<file path="config.mk">
export PLATFORM = asap7
export DESIGN_NAME = imem_loader
export DESIGN_NICKNAME = d
export VERILOG_FILES = /design/src/rtl/imem_loader_pkg.sv /design/src/rtl/imem_byte_assembler.sv /design/src/rtl/imem_loader.sv
export SDC_FILE = /design/constraint.sdc
export NUM_CORES = 1
export LEC_CHECK = 0
export ABC_AREA = 1
export BUFFER_PORTS_ARGS = -buffer_cell BUFx2_ASAP7_75t_R
export CAP_MARGIN = 20
export CELL_PAD_IN_SITES_DETAIL_PLACEMENT = 1
export CELL_PAD_IN_SITES_GLOBAL_PLACEMENT = 1
export CORE_ASPECT_RATIO = 1.1
export CORE_MARGIN = 1
export CORE_UTILIZATION = 50
export CORNER = BC
export DETAILED_ROUTE_END_ITERATION = 10
export PLACE_DENSITY = 0.87
export SYNTH_ARGS = -nofsm -noshare
export SYNTH_HDL_FRONTEND = slang
export SYNTH_SLANG_ARGS = --single-unit
</file>
<file path="constraint.sdc">
# times in ps, capacitances in fF
create_clock -name clk -period 402 [get_ports clk]
set_input_delay 40.2 -clock clk [delete_from_list [all_inputs] [get_ports clk]]
set_output_delay 40.2 -clock clk [all_outputs]
set_load 10 [all_outputs]
</file>
<file path="src/rtl/imem_loader_pkg.sv">
// imem_loader_pkg: shared widths, depths, framing byte counts and loader state encoding.
package imem_loader_pkg;
  localparam int DWIDTH = 32;
  localparam int MEMDEPTH = 1024;
  localparam int AWIDTH = $clog2(MEMDEPTH);
  localparam int WORD_BYTES = DWIDTH / 8;
  localparam int HDR_BYTES = 4;
  localparam int CSUM_BYTES = 4;
  typedef enum logic [2:0] {
    S_IDLE,
    S_HDR,
    S_DATA,
    S_CSUM,
    S_DONE,
    S_ERR
  } state_t;
endpackage

</file>
<file path="src/rtl/imem_byte_assembler.sv">
// imem_byte_assembler: LSB-first 4-byte word assembly with a word-complete pulse on the last byte.
module imem_byte_assembler
  import imem_loader_pkg::*;
(
  input  logic              clk,
  input  logic              reset,
  input  logic              i_clear,
  input  logic              i_take,
  input  logic [7:0]        i_byte,
  output logic [DWIDTH-1:0] o_word,
  output logic              o_done
);
  logic [1:0]        r_idx;
  logic [DWIDTH-9:0] r_shift;
  // The completed word is presented combinationally alongside its final byte.
  assign o_word = {i_byte, r_shift};
  assign o_done = i_take & (r_idx == 2'(WORD_BYTES - 1));
  always_ff @(posedge clk) begin
    if (reset || i_clear) begin
      r_idx   <= '0;
      r_shift <= '0;
    end else if (i_take) begin
      r_idx   <= r_idx + 2'd1;
      r_shift <= {i_byte, r_shift[DWIDTH-9:8]};
    end
  end
endmodule

</file>
<file path="src/rtl/imem_loader.sv">
// imem_loader: framed byte-stream boot loader writing the instruction memory and gating the core.
module imem_loader
  import imem_loader_pkg::*;
(
  input  logic              clk,
  input  logic              reset,
  input  logic              start,
  input  logic [7:0]        byteIn,
  input  logic              byteValid,
  output logic              byteReady,
  output logic              wrEnable,
  output logic [DWIDTH-1:0] wrAddress,
  output logic [DWIDTH-1:0] wrData,
  output logic              coreHold,
  output logic              done,
  output logic              error
);
  state_t            r_state;
  logic              r_ready, r_wen, r_hold, r_done, r_err;
  logic [DWIDTH-1:0] r_waddr, r_wdata, r_csum;
  logic [AWIDTH:0]   r_count, r_widx;
  logic [DWIDTH-1:0] w_word;
  logic              w_wdone, w_take, w_idle, w_bad_len;
  logic [AWIDTH:0]   w_widx_nx;
  assign w_take    = byteValid & r_ready;
  assign w_idle    = (r_state == S_IDLE) | (r_state == S_DONE) | (r_state == S_ERR);
  assign w_bad_len = (w_word == '0) | (w_word > DWIDTH'(MEMDEPTH));
  assign w_widx_nx = r_widx + (AWIDTH + 1)'(1);
  imem_byte_assembler u_asm (
    .clk    (clk),
    .reset  (reset),
    .i_clear(start & w_idle),
    .i_take (w_take),
    .i_byte (byteIn),
    .o_word (w_word),
    .o_done (w_wdone)
  );
  always_ff @(posedge clk) begin
    if (reset) begin
      r_state <= S_IDLE;
      r_ready <= 1'b0;
      r_wen   <= 1'b0;
      r_hold  <= 1'b1;
      r_done  <= 1'b0;
      r_err   <= 1'b0;
      r_waddr <= '0;
      r_wdata <= '0;
      r_csum  <= '0;
      r_count <= '0;
      r_widx  <= '0;
    end else begin
      r_wen <= 1'b0;
      case (r_state)
        S_IDLE, S_DONE, S_ERR: if (start) begin
          r_state <= S_HDR;
          r_ready <= 1'b1;
          r_hold  <= 1'b1;
          r_done  <= 1'b0;
          r_err   <= 1'b0;
          r_csum  <= '0;
          r_widx  <= '0;
        end
        S_HDR: if (w_wdone) begin
          r_count <= w_word[AWIDTH:0];
          r_state <= w_bad_len ? S_ERR : S_DATA;
          r_ready <= ~w_bad_len;
          r_err   <= w_bad_len;
        end
        // The last payload write lands during CSUM, so it is never dropped.
        S_DATA: if (w_wdone) begin
          r_wen   <= 1'b1;
          r_wdata <= w_word;
          r_waddr <= DWIDTH'({r_widx[AWIDTH-1:0], 2'b00});
          r_csum  <= r_csum ^ w_word;
          r_widx  <= w_widx_nx;
          r_state <= (w_widx_nx == r_count) ? S_CSUM : S_DATA;
        end
        S_CSUM: if (w_wdone) begin
          r_ready <= 1'b0;
          r_state <= (w_word == r_csum) ? S_DONE : S_ERR;
          r_done  <= (w_word == r_csum);
          r_err   <= (w_word != r_csum);
          r_hold  <= (w_word != r_csum);
        end
        default: r_state <= S_IDLE;
      endcase
    end
  end
  assign byteReady = r_ready;
  assign wrEnable  = r_wen;
  assign wrAddress = r_waddr;
  assign wrData    = r_wdata;
  assign coreHold  = r_hold;
  assign done      = r_done;
  assign error     = r_err;
endmodule

</file>
==> results of run 1 <==
[critical path: stages (launching register included)]
cell,delay (ps)
DFFHQNx1,39
INVx1,19
NAND3x1,25
NOR2x2,16
BUFx6f,20
INVx2,20
BUFx3,32
NOR2x1,15
AO21x1,17
AND2x2,14
[sequential cells by signal, indices dropped and copies added (netlist names)]
| register | cells |
|---|---|
| coreHold | 1 |
| r_csum | 32 |
| u_asm.r_idx | 2 |
| wrEnable | 1 |
| wrAddress | 10 |
| error | 1 |
| wrData | 32 |
| done | 1 |
| r_count | 11 |
| u_asm.r_shift | 24 |
| r_state | 3 |
| r_widx | 11 |
| byteReady | 1 |
[cell usage in the layout (no fill, tap or decap), types with 5 or more instances in the layout]
cell / n
OAI21x1: 13
TIELOx1: 22
AO32x1: 5
OA211x2: 11
AND2x2: 79
NOR3x1: 15
BUFx10: 16
XNOR2x2: 22
DFFHQNx1: 130
NAND2x1: 53
NOR2x1: 60
INVx1: 153
NAND3x1: 12
XOR2x2: 18
AOI21x1: 12
AND3x1: 8
AO21x1: 36
OA21x2: 90
AO22x1: 31
BUFx2: 72
[kinds of logic (layout without fill, tap and decap cells)]
family                    Yosys count  in the layout  synth area share
and+or+nand+nor                   239            239             0.230
buffers and inverters             217            260             0.115
AOI/OAI and AO/OA                 199            199             0.212
DFF                               130            130             0.377
xor gates and xnor gates           41             41            0.0655
other                               1             22          0.000435
[per-stage QoR]
stage | utilization | worst slack (ps)
after floorplan | - | 203
after global placement | 0.535 | 146
after detailed placement | 0.535 | 143
after CTS | 0.564 | 145
after global routing | 0.565 | 134
final | 0.565 | 128
[path summary, 6_finish.rpt]
check	from	endpoint	cells past startpoint	slack (ps)
worst max register to register	r_state[1]	r_widx[9]	9	128
worst max-delay path	r_state[1]	r_widx[9]	9	128
worst min register to register	u_asm.r_idx[1]	u_asm.r_idx[1]	2	47
worst min-delay path	byteValid	u_asm.r_idx[0]	3	4
[layer usage]
metal | up-vias | global-route usage | part of all wire | wire length, um
M1 | 2657 | - | - | -
M2 | 3534 | 0.197 | 0.42 | 800
M3 | 186 | 0.186 | 0.51 | 962
M4 | 64 | 0.0254 | 0.041 | 77
M5 | 0 | 0.0243 | 0.024 | 45
M6 | 0 | 0 | 0 | 0
M7 | - | 0 | 0 | 0
[area by class of cell]
type / instances / area (sq um) / area share
Multi-Input combinational cell: 479 / 51.2 / 0.462
Sequential cell: 130 / 37.9 / 0.342
Inverter: 156 / 6.87 / 0.0620
Timing Repair Buffer: 74 / 5.60 / 0.0506
Clock buffer: 28 / 4.94 / 0.0446
Tap cell: 108 / 3.15 / 0.0284
Tie cell: 22 / 0.962 / 0.00869
Clock inverter: 2 / 0.146 / 0.00132
[power breakdown]
part	switching (mW)	internal, mW	leakage, nW
clock network	0.192	0.334	4.65
registers	0.0118	0.508	21.4
logic	0.135	0.0614	50.0
total	0.339	0.903	76.0
==> reports/metrics.yaml, run 1 <==
cts_root_buf: "BUFx4"
syn_area_per_cell_sq_um: 0.122
htreeDepth: 4
place_congestion: 0.555
min_period_over_period: 0.682
fin_hold_ws_ps: 3.96
dp_hpwl_um: 1330
placedCellCount: 959
required_ps: 458
synth.distinct_cells: 29
relSlewSlack: 0.357
cp.arrival_ps: 331
drt-total-wl_um: 1890
setup_viol: 0
hold_class: "in -> reg"
startpoint_type: "register"
synthFlopType: "DFFHQNx1"
synth_common_cells: "INVx1, DFFHQNx1, OA21x2"
rsz0062_at_grt: "false"
leakagePower_nw: 76.0
cts_setup_buffers: 0
path_clk_slew_ps: 11
vias: 6441
clock_skew_ps: 3.61
worst_pin_slew_ps: 206
clockBufferDepth: 2
grt_use_total: 0.0891
drv_slew: 0
synth_seq_area_share: 0.377
first_global_vias: 6224
port_buffers: 58
end_kind: "register"
synthArstFlopShare: 0
synthesis.area_sq_um: 101
cts-hold-fix-buffers: 9
syn2layout_area_growth_pct: 10.1
yosysTopAreaCell: "DFFHQNx1"
final_nets: 892
crit_type: "reg -> reg"
die_area_sq_um: 262
status: "finished clean"
pin_count: 81
drc_errors: 0
finalPower_mw: 1.24
powerDensity_mw_per_mm2: 11200
design_area_sq_um: 111
grt_pass1_wl_um: 3030
coreArea_sq_um: 196
viasPerCell: 6.45
drt_first_pass_iters: 4
placedInstanceArea_sq_um: 105
fp.dieH_um: 16.9
diodes: 0
fin_cells: 999
synth-seq-cells: 130
max-vdd-ir-drop_v: 0.00316
rows: 54
synth_area_leaders: "DFFHQNx1, OA21x2, AND2x2"
fillers: 1444
tns_ps: 0
fp.dieW_um: 15.5
clock_latency_ps: 61
clock-sinks: 130
cts.repair.resized: 0
grt_start_max_net_pins: 85
wl_per_cell_um: 1.89
yosysMostFrequentCell: "INVx1"
yosys_warnings: 1
fmax_mhz: 3650
detailedRoute.firstIterationViolations: 119
synth_top_area_frac: 0.377
path_max_fanout: 84
drive_above_1_share: 0.373
cts_buffers: 17
synth_cells: 827
ant_nets: 0
hold_viol: 0
start_util: 0.513
grt-ovfl-total: 0
finalCriticalPeriod_ps: 274
max_cap_viol_count: 0
cts_tree: "built"
Note: power is estimated with default switching activity, not from simulation.
==> run 2: changes to the inputs <==
CORE_UTILIZATION = 42   (was 50)
PLACE_DENSITY = 0.78   (was 0.87)
clock period = 238 ps   (was 402 ps; I/O delays follow)
==> run 2 against run 1 <==
Global-route usage is 0.74 points lower. Highest routed layer unchanged. Core utilization is 7.0 points lower. Final cell count is 3.8% higher.
==> reports/metrics.yaml, run 2 (synthesis results as in run 1) <==
max_stage_delay_ps: 39
route.m4.wl_um: 70
rr_worst_depth: 7
powerDensity_mw_per_mm2: 20400
vias: 6558
pin_count: 81
cp_common_cell: "AND2x2"
cp.arrival_ps: 260
cts_tree: "built"
relSlewSlack: 0.731
final_cell_mix: "INVx1, DFFHQNx1, OA21x2"
dp_hpwl_um: 1450
grt-ovfl-total: 0
wl_per_cell_um: 1.93
htreeDepth: 4
fmax_mhz: 4900
syn2layout_area_growth_pct: 15.0
clock_skew_ps: 3.98
tns_ps: 0
crit_type: "reg -> reg"
rsz0062_at_grt: "false"
multi_input_area_sq_um: 51.2
startpoint_type: "register"
regArea_sq_um: 37.9
grt_use_total: 0.0817
cts.repair.resized: 0
hold_viol: 0
fillers: 1563
fp.dieW_um: 16.8
start_util: 0.430
clock_latency_ps: 62
wl_m3_um: 1040
first_global_vias: 6583
fp.dieH_um: 18.2
wl_m2_um: 840
path_cells: "INVx1 -> NAND3x1 -> NOR2x2 -> BUFx6f -> AND2x2 -> AO21x1 -> AND2x2"
cts_buffers: 17
hold_class: "in -> reg"
finalCriticalPeriod_ps: 204
drt_first_pass_iters: 3
drv_slew: 0
required_ps: 295
grt_pass1_wl_um: 3190
port_buffers: 58
setup_viol: 0
detailedRoute.firstIterationViolations: 102
worst_pin_slew_ps: 86.2
cts_root_buf: "BUFx4"
slowest_stage: "DFFHQNx1"
routed.top_layer: "M5"
hold_depth: 4
viasPerCell: 6.32
final_nets: 918
clockBufferDepth: 2
drt-total-wl_um: 2000
die_area_sq_um: 305
path_max_fanout: 49
timing.rr.end: "r_csum[18]"
coreArea_sq_um: 234
hold_start: "byteIn[3]"
leakagePower_nw: 80.5
ant_nets: 0
final_core_util: 0.494
drive_above_1_share: 0.392
cts_setup_buffers: 0
clock-sinks: 130
min_period_over_period: 0.857
max-vdd-ir-drop_v: 0.00871
worst-r2r-setup-slack_ps: 34
cts-hold-fix-buffers: 22
drc_errors: 0
path_clk_slew_ps: 13
max_cap_viol_count: 0
status: "finished clean"
place_congestion: 0.552
end_kind: "register"
rows: 59
layout_commonest_cell: "INVx1"
holdPathEnd: "u_asm.r_shift[19]"
r2r-start: "r_state[1]"
grt_start_max_net_pins: 50
diodes: 0
run 2: metrics by stage:
stage          hold slack (ps)  worst slack [ps]  area [sq um]  power [mW]  std cells
6_report                  5.05              34.1           116        2.36       1037
5_1_grt                   1.89              28.9           116        2.42       1037
4_1_cts                   3.07              37.4           116        2.37       1037
3_5_place_dp              38.7              38.5           107        1.25        983
3_3_place_gp              38.9              39.2           107        1.25        983
2_1_floorplan             18.5              38.9           102        1.21        848
run 2: area by class of cell:
| type | count | share of cell area |
|---|---|---|
| Clock inverter | 7 | 0.0118 |
| Tie cell | 22 | 0.00832 |
| Inverter | 156 | 0.0594 |
| Tap cell | 118 | 0.0297 |
| Timing Repair Buffer | 100 | 0.0696 |
| Sequential cell | 130 | 0.328 |
| Multi-Input combinational cell | 479 | 0.442 |
| Clock buffer | 25 | 0.0513 |
run 2: critical path, delay by kind of cell (launching register included):
kind	cells	cell delay (ps)
AO/OA/AOI/OAI	1	16
buffers and inverters	2	42
flip-flops	1	39
AND/OR/NAND/NOR	4	89
run 2: where the power goes:
part	internal, mW	switching, mW
logic	0.121	0.239
registers	0.857	0.0170
clock network	0.737	0.391
run 2: how the worst max path moves through the flow:
stage | startpoint | endpoint | slack [ps]
after detailed placement | r_widx[4] | r_state[0] | 38
after floorplan | r_state[2] | r_widx[8] | 39
final | r_state[1] | r_csum[18] | 34
after global placement | r_state[1] | wrAddress[10] | 39
after CTS | r_state[1] | r_csum[18] | 37
after global routing | r_state[1] | r_csum[18] | 29
run 2: per-layer routing:
layer  global-route usage  vias up
M7                      0        -
M2                  0.176     3618
M4                 0.0183       67
M6                      0        0
M5                 0.0223        0
M3                  0.179      161
M1                      -     2712
==> run 3: changes to the inputs <==
CORE_MARGIN = 0.75   (was 1)
MAX_ROUTING_LAYER = M5   (was unset)
==> run 3 against run 2 <==
Sequential share of layout area grew 0.43 points. Final cell count shrank 0.77%. Routed wire length shrank 0.50%. Register-to-register slack lost 7 ps.
==> reports/metrics.yaml, run 3 (synthesis results as in run 1) <==
status: "finished clean"
cp.arrival_ps: 262
powerDensity_mw_per_mm2: 20500
power.switching_mw: 0.627
final_core_util: 0.486
final_nets: 910
first_global_vias: 6527
port_buffers: 58
worst-r2r-setup-slack_ps: 27
seqPwrFrac: 0.376
required_ps: 289
leakagePower_nw: 79.4
finalPower_mw: 2.34
worst_pin_slew_ps: 107
diodes: 0
startpoint_type: "register"
htreeDepth: 4
place_congestion: 0.595
setup_viol: 0
drc_errors: 0
pin_count: 81
grt_pass1_wl_um: 3210
wl_per_cell_um: 1.94
crit_type: "reg -> reg"
final_cell_mix: "INVx1, DFFHQNx1, OA21x2"
fmax_mhz: 4730
path_clk_slew_ps: 13
drive_above_1_share: 0.386
hold_start: "byteIn[1]"
drv_slew: 0
fp.dieW_um: 16.3
tns_ps: 0
drt_first_pass_iters: 4
cts_setup_buffers: 0
clockBufferDepth: 2
detailedRoute.firstIterationViolations: 120
intPower_mw: 1.71
clock_latency_ps: 63
hold_class: "in -> reg"
finalCriticalPeriod_ps: 211
end_kind: "register"
coreArea_sq_um: 235
hold_depth: 4
syn2layout_area_growth_pct: 13.5
grt-ovfl-total: 0
max_stage_delay_ps: 51
pwr-share-comb: 0.148
min_period_over_period: 0.888
fp.dieH_um: 17.7
grt_start_max_net_pins: 69
clock_skew_ps: 4.38
grt_use_total: 0.113
max_cap_viol_count: 0
clock-sinks: 130
vias: 6507
start_util: 0.428
viasPerCell: 6.32
timing.rr.end: "r_state[0]"
slowest_stage: "DFFHQNx1"
rsz0062_at_grt: "false"
dp_hpwl_um: 1380
cts_buffers: 17
r2r-start: "r_widx[2]"
rr_worst_depth: 10
switching_share: 0.268
rows: 59
holdPathEnd: "u_asm.r_shift[17]"
power.clock.fraction: 0.476
max-vdd-ir-drop_v: 0.00551
hold_viol: 0
die_area_sq_um: 288
relSlewSlack: 0.667
ant_nets: 0
drt-total-wl_um: 1990
cp_common_cell: "NOR2x1"
cts_tree: "built"
path_cells: "NOR2x1 -> NAND2x2 -> NOR2x2 -> NAND2x1 -> AOI21x1 -> NOR2x1 -> NAND2x1 -> NOR2x1 -> NAND3x1 -> AOI21x1"
cts_root_buf: "BUFx4"
layout_commonest_cell: "INVx1"
path_max_fanout: 7
==> run 3: changes by cell type in the layout (fill, tap and decap cells not counted), sizes merged <==
| cell | delta |
|---|---|
| BUF | -7 |
| INV | +2 |
| CKINVDC | -3 |
==> run 3: worst max path at each step <==
stage / end / slack (ps) / start / depth (start not counted)
CTS: r_state[0] / 27 / r_widx[2] / 9
finish: r_state[0] / 27 / r_widx[2] / 10
floorplan: r_widx[8] / 39 / r_state[2] / 8
global placement: r_state[0] / 28 / r_widx[2] / 8
detailed placement: r_state[0] / 26 / r_widx[2] / 8
global route: r_state[0] / 15 / r_widx[2] / 10
==> run 3: cell type report <==
cell class	count	area, sq um
clock inverter	6	0.510
sequential	130	37.9
tap	118	3.44
multi-input combinational	479	51.2
clock buffer	26	6.05
fill	1564	121
timing repair buffer	92	7.29
inverter	156	6.87
tie	22	0.962
==> run 3: per-layer routing <==
metal / vias up / global-route usage / wire length, um
M5: 0 / 0.0218 / 50
M3: 170 / 0.187 / 1050
M7: - / - / 0
M4: 63 / 0.0225 / 78
M2: 3578 / 0.187 / 819
M6: 0 / - / 0
M1: 2696 / - / -
==> run 3: timing repair <==
item	CTS	global route
hold buffers	22	0
hold endpoints to repair	21	0
resized for setup	0	0
==> run 3: per-stage QoR <==
step                      area (sq um)  cells  hold slack, ps  setup WS, ps
final                              114   1029            3.94          26.6
after global routing               114   1029            1.57          15.0
after CTS                          114   1029            1.73          26.7
after detailed placement           106    975            40.2          26.4
after global placement             106    975            39.8          28.3
after floorplan                    102    848            18.5          38.9
==> run 3: critical path: cells and delay by family (launching register included) <==
kind | cells | cell delay [ps]
flops | 1 | 51
compound gates | 2 | 20
simple gates | 8 | 127
==> run 3: power groups by stage <==
| stage | Sequential, mW | Clock [mW] | Combinational [mW] |
|---|---|---|---|
| after CTS | 0.878 | 1.12 | 0.349 |
| after global placement | 0.904 | 0 | 0.338 |
| final | 0.877 | 1.11 | 0.347 |
| after floorplan | 0.900 | 0 | 0.308 |
| after global routing | 0.878 | 1.15 | 0.365 |
| after detailed placement | 0.904 | 0 | 0.340 |
